## src/rtl/sdf_r2_stage.sv

```systemverilog
// Radix-2 single-path delay-feedback DIF butterfly stage with generic delay depth D.
// Optional build macro SDF_SCALE_EN: halve every butterfly result (round half up) instead of wrapping.
module sdf_r2_stage #(
  parameter int DW    = 19,
  parameter int D     = 16,
  parameter int LOG2D = 4
) (
  input  logic                 clk,
  input  logic                 rst,
  input  logic                 valid_i,
  input  logic signed [DW-1:0] data_in_r,
  input  logic signed [DW-1:0] data_in_i,
  output logic                 valid_o,
  output logic signed [DW-1:0] data_out_r,
  output logic signed [DW-1:0] data_out_i,
  output logic                 diff_o,
  output logic [LOG2D-1:0]     idx_o,
  output logic                 ovf_o
);

  localparam int CW = LOG2D + 1;

  // Brings a DW+1 bit butterfly result back to DW bits.
  function automatic logic signed [DW-1:0] reduce(input logic signed [DW:0] s);
`ifdef SDF_SCALE_EN
    logic signed [DW+1:0] t;
    t = {s[DW], s} + (DW+2)'(1);
    return t[DW:1];
`else
    return s[DW-1:0];
`endif
  endfunction

  // A DW+1 bit value fits DW bits exactly when its two top bits agree.
  function automatic logic out_of_range(input logic signed [DW:0] s);
    return s[DW] ^ s[DW-1];
  endfunction

  logic [CW-1:0]        r_cnt;
  logic                 r_primed;
  logic signed [DW-1:0] r_dl_r [D];
  logic signed [DW-1:0] r_dl_i [D];
  logic                 r_vld;
  logic signed [DW-1:0] r_out_r;
  logic signed [DW-1:0] r_out_i;
  logic                 r_diff;
  logic [LOG2D-1:0]     r_idx;
  logic                 r_ovf;

  logic                 w_ph1;
  logic [CW-1:0]        w_idx;
  logic signed [DW-1:0] w_head_r;
  logic signed [DW-1:0] w_head_i;
  logic signed [DW:0]   w_sum_r;
  logic signed [DW:0]   w_sum_i;
  logic signed [DW:0]   w_dif_r;
  logic signed [DW:0]   w_dif_i;
  logic signed [DW-1:0] w_out_r;
  logic signed [DW-1:0] w_out_i;
  logic signed [DW-1:0] w_wr_r;
  logic signed [DW-1:0] w_wr_i;
  logic                 w_ovf;

  assign w_ph1    = (r_cnt >= CW'(D));
  assign w_idx    = w_ph1 ? (r_cnt - CW'(D)) : r_cnt;
  assign w_head_r = r_dl_r[D-1];
  assign w_head_i = r_dl_i[D-1];

  assign w_sum_r = {w_head_r[DW-1], w_head_r} + {data_in_r[DW-1], data_in_r};
  assign w_sum_i = {w_head_i[DW-1], w_head_i} + {data_in_i[DW-1], data_in_i};
  assign w_dif_r = {w_head_r[DW-1], w_head_r} - {data_in_r[DW-1], data_in_r};
  assign w_dif_i = {w_head_i[DW-1], w_head_i} - {data_in_i[DW-1], data_in_i};

  // First half of a block forwards the previous block's stored differences and
  // parks the new sample; second half emits sums and parks differences.
  assign w_out_r = w_ph1 ? reduce(w_sum_r) : w_head_r;
  assign w_out_i = w_ph1 ? reduce(w_sum_i) : w_head_i;
  assign w_wr_r  = w_ph1 ? reduce(w_dif_r) : data_in_r;
  assign w_wr_i  = w_ph1 ? reduce(w_dif_i) : data_in_i;
  assign w_ovf   = w_ph1 & (out_of_range(w_sum_r) | out_of_range(w_sum_i) |
                            out_of_range(w_dif_r) | out_of_range(w_dif_i));

  always_ff @(posedge clk) begin
    if (!rst) begin
      r_cnt    <= '0;
      r_primed <= 1'b0;
      r_vld    <= 1'b0;
      r_out_r  <= '0;
      r_out_i  <= '0;
      r_diff   <= 1'b0;
      r_idx    <= '0;
      r_ovf    <= 1'b0;
      for (int i = 0; i < D; i++) begin
        r_dl_r[i] <= '0;
        r_dl_i[i] <= '0;
      end
    end else if (valid_i) begin
      r_cnt <= (r_cnt == CW'(2*D-1)) ? '0 : r_cnt + CW'(1);
      if (r_cnt == CW'(D-1)) r_primed <= 1'b1;
      r_vld   <= w_ph1 | r_primed;
      r_out_r <= w_out_r;
      r_out_i <= w_out_i;
      r_diff  <= ~w_ph1;
      r_idx   <= w_idx[LOG2D-1:0];
      r_ovf   <= r_ovf | w_ovf;
      for (int i = D-1; i > 0; i--) begin
        r_dl_r[i] <= r_dl_r[i-1];
        r_dl_i[i] <= r_dl_i[i-1];
      end
      r_dl_r[0] <= w_wr_r;
      r_dl_i[0] <= w_wr_i;
    end else begin
      r_vld <= 1'b0;
    end
  end

  assign valid_o    = r_vld;
  assign data_out_r = r_out_r;
  assign data_out_i = r_out_i;
  assign diff_o     = r_diff;
  assign idx_o      = r_idx;
`ifdef SDF_SCALE_EN
  assign ovf_o = 1'b0;
`else
  assign ovf_o = r_ovf;
`endif

endmodule
```

## config.mk

```make
export PLATFORM = ihp-sg13g2
export DESIGN_NAME = sdf_r2_stage
export DESIGN_NICKNAME = d
export VERILOG_FILES = /design/src/rtl/sdf_r2_stage.sv
export SDC_FILE = /design/constraint.sdc
export NUM_CORES = 1
export LEC_CHECK = 0
export ABC_CLOCK_PERIOD_IN_PS = 3500
export BUFFER_PORTS_ARGS = -buffer_cell sg13g2_buf_2
export CORE_ASPECT_RATIO = 1.2
export CORE_MARGIN = 17
export CORE_UTILIZATION = 60
export DETAILED_ROUTE_END_ITERATION = 7
export PLACE_DENSITY = 0.84
export SLEW_MARGIN = 0
export SYNTH_ARGS = -nofsm -noshare
export SYNTH_HDL_FRONTEND = slang
export SYNTH_SLANG_ARGS = --single-unit
export TNS_END_PERCENT = 50
```

## constraint.sdc

```tcl
create_clock -name clk -period 3.5 [get_ports clk]
set_input_delay 0.7 -clock clk [delete_from_list [all_inputs] [get_ports clk]]
set_output_delay 0.7 -clock clk [all_outputs]
set_load 0.1 [all_outputs]
```

==> metrics <==
hold endpoint r_dl_r[5][5]$_SDFFCE_PN0P_; cells after synthesis between 3,000 and 4,000; area share of the largest cell type after synthesis 56.18%; hold_buf cts 0; final setup violation count 0; CP max-delay cell nand4_1; CP arrival 2.84 ns; status complete, but fails checks; IO buf count 85; # DRC 0; DR pass1 iterations 5; Mapped Area 57,460 sq um; Metal3 Track Usage GR between 10% and 20%; Layout Skew roughly 0.0083 ns; DPL Wire Length 68.97 mm; die width ~320 um; Fill cells between 4,000 and 5,000; GR peak layer Metal2; pins over their slew limit 0; Final Wtd Congestion approximately 0.47; fin nets 4,577; Synth Flop Type dfrbpq_1; Pwr per Cell Area 263.2 nW/um^2; hold crit path type register to register; max_slew headroom ~83%; P_leak a little over 2 uW; top post-synthesis cells by area dfrbpq_1 (56%), nand2_1 (16%), a21oi_1 (10%); Well Taps 0; Avg WL per Cell 21.57 um; Syn-to-layout area delta 18.73%; unrepaired setup endpoints after global routing no; crit end category register; post-route minimum period 2.636 ns; sequential element share of the synthesized area between 50% and 60%; FP Rows 89; Congestion Overflow GR 0; Setup crit start kind input port; share of layout cells above drive strength 1 under 10%; vias in the first global route about 26,000; Fin. Hold Viols 0; kind of critical path input port to register; Metal4 Use GR less than 1%; pins over their fanout limit 1; largest net degree at the start of global routing 17; worst reg-to-reg setup slack roughly 1 ns; Max Freq 379.4 MHz; 1st-iter DRT viols roughly 1,200; CTS root buffer buf_16; NetSw 2787 uW; initial antenna violation count 0; core box area ~95,000 sq um; first-pass GRT wire length between 150 and 200 mm; Tcrit/Tclk final between 70% and 80%; Post-CTS Setup Bufs 0; most frequent cell after synthesis nand2_1; die area 118,100 sq um; Ports 86; register share of total power 57.5%; WL final between 90 and 100 mm; Diodes inserted 0; dominant cell type by area after synthesis dfrbpq_1; Synth Register Bits between 600 and 700; hold depth 2; min-delay src r_dl_r[4][5]$_SDFFCE_PN0P_; Yosys warnings 1; reg2reg start r_dl_i[15][9]$_SDFFCE_PN0P_; crit-path max FO 6; CTS tree done; worst slew pin tran ~0.42 ns; Metal2 Track Usage GR between 20% and 30%; clock power share about two fifths; die height ~370 um; area of placed instances about 63,000 sq um; Routed Antenna Nets 0; largest delay contributor family on the critical path compound AO/OA/AOI/OAI gates; Overall Global Routing Usage 10.83%; CP cell instances buf_2, a21o_1, a21oi_2, o21ai_1, a221oi_1, nor4_2, a21oi_1, a22oi_1, o21ai_1, nand4_1, a221oi_1, nor2b_1, nor4_2, a21oi_1; Comb power frac ~3.5%; Vias/cell between 5 and 6; delay of the slowest critical-path stage 0.39 ns; clock buffer depth 3; max_cap viols 0; maximum vdd drop around 9 mV; failing checks fanout limit; Sw Ratio about 16%; sum of buffers and inverters on the critical path 1; post-CTS sizing 0; Commonest cells post-synth nand2_1 (1,289), dfrbpq_1 (659), a21oi_1 (649); internal power around 15,000 uW; r2r worst-path depth 14; Vias between 20,000 and 30,000; Design Area, Final about 68,000 sq um; CTS sink count between 600 and 700; R2R Path End ovf_o$_SDFFE_PN0P_; CP Data Required Time around 3.7 ns; CTS clk-pin slew, worst paths 0.02 ns; synthesized area per cell 15.83 sq um; Fin Setup TNS 0 ns; H-tree levels 4; CTS Buf Count 100; Initial Util between 60% and 70%; Worst-Skew Late Latency between 0.3 and 0.4 ns; post-synth cell types 38
==> per-stage QoR <==
stage	setup WS (ns)	cells	util [%]	hold WS (ns)	power [uW]
detailed placement	0.5734	4434	66.52	0.2865	11010
global route	0.7053	4548	71.98	0.2958	18320
CTS	0.9597	4548	71.98	0.2713	17960
finish	0.8644	4548	71.98	0.2882	17960
global placement	0.6872	4434	66.52	0.2801	11000
floorplan	1.080	4287	-	0.2733	10840
==> state kept, by name, indices dropped and copies added (netlist names) <==
signal      flops
r_cnt           5
r_primed        1
r_dl_i        304
ovf_o           1
data_out_r     19
data_out_i     19
valid_o         1
r_dl_r        304
diff_o          1
idx_o           4
==> how the worst max path moves through the flow <==
| stage | from | endpoint | slack, ns | cells past startpoint |
|---|---|---|---|---|
| floorplan | data_in_r[6] | data_out_r[18]$_SDFFE_PN0P_ | 1.08 | 17 |
| global placement | data_in_r[1] | data_out_r[18]$_SDFFE_PN0P_ | 0.69 | 14 |
| detailed placement | data_in_r[5] | r_dl_r[0][18]$_SDFFCE_PN0P_ | 0.57 | 15 |
| CTS | data_in_r[5] | r_dl_r[0][18]$_SDFFCE_PN0P_ | 0.96 | 15 |
| global route | data_in_r[5] | r_dl_r[0][18]$_SDFFCE_PN0P_ | 0.71 | 15 |
| finish | data_in_i[0] | ovf_o$_SDFFE_PN0P_ | 0.86 | 14 |
==> layer usage <==
metal   wire (um)  part of all wire (%)  vias to the layer above
Metal1          -                     -                    13470
Metal3      40540                    41                      615
Metal2      54330                    55                    11520
Metal4       3244                   3.3                        0
Metal5          0                     0                        -
==> power groups by stage <==
stage	registers, uW	logic (uW)	clock network [uW]
after global placement	10400	589	0
after CTS	10300	608	7020
final	10300	629	7000
after global routing	10300	702	7280
after detailed placement	10400	598	0
after floorplan	10500	382	0
==> final cells by class <==
cell class,count,area (sq um),share of cell area (%)
sequential,659,32280,47.32
timing repair buffer,467,3573,5.236
clock buffer,114,5171,7.579
multi-input combinational,2602,22150,32.47
tie,659,4783,7.010
inverter,47,263.1,0.3856
==> tightest hold or removal path, stage by stage (launching register included) <==
cell	delay (ns)
dfrbpq_1	0.17
nand2_1	0.04
a21oi_1	0.05
==> layout by cell type (no fill, tap or decap), drive strengths merged, types with 4 or more instances in the layout <==
cell    instances
nand2        1289
dfrbpq        659
tiehi         659
a21oi         653
buf           581
nor2          156
o21ai         128
xnor2         105
inv            47
nor2b          34
xor2           30
nand3          27
nor3           27
nand2b         25
nand4          17
and2           17
a221oi         16
or2            15
a21o           15
nand3b         14
a22oi           9
nor4            9
and3            5
and4            5
or3             4
==> cell families (layout without fill, tap and decap cells) <==
| kind of cell | after synthesis | count (layout) | synth area share, % |
|---|---|---|---|
| AND/OR/NAND/NOR | 1644 | 1644 | 21.80 |
| AO/OA/AOI/OAI | 821 | 821 | 13.27 |
| flip-flops | 659 | 659 | 56.18 |
| buffers and inverters | 367 | 628 | 5.254 |
| XOR/XNOR | 135 | 135 | 3.410 |
| multiplexers | 2 | 2 | 0.06315 |
| other | 1 | 659 | 0.01263 |
Note: power is estimated with default switching activity, not from simulation.
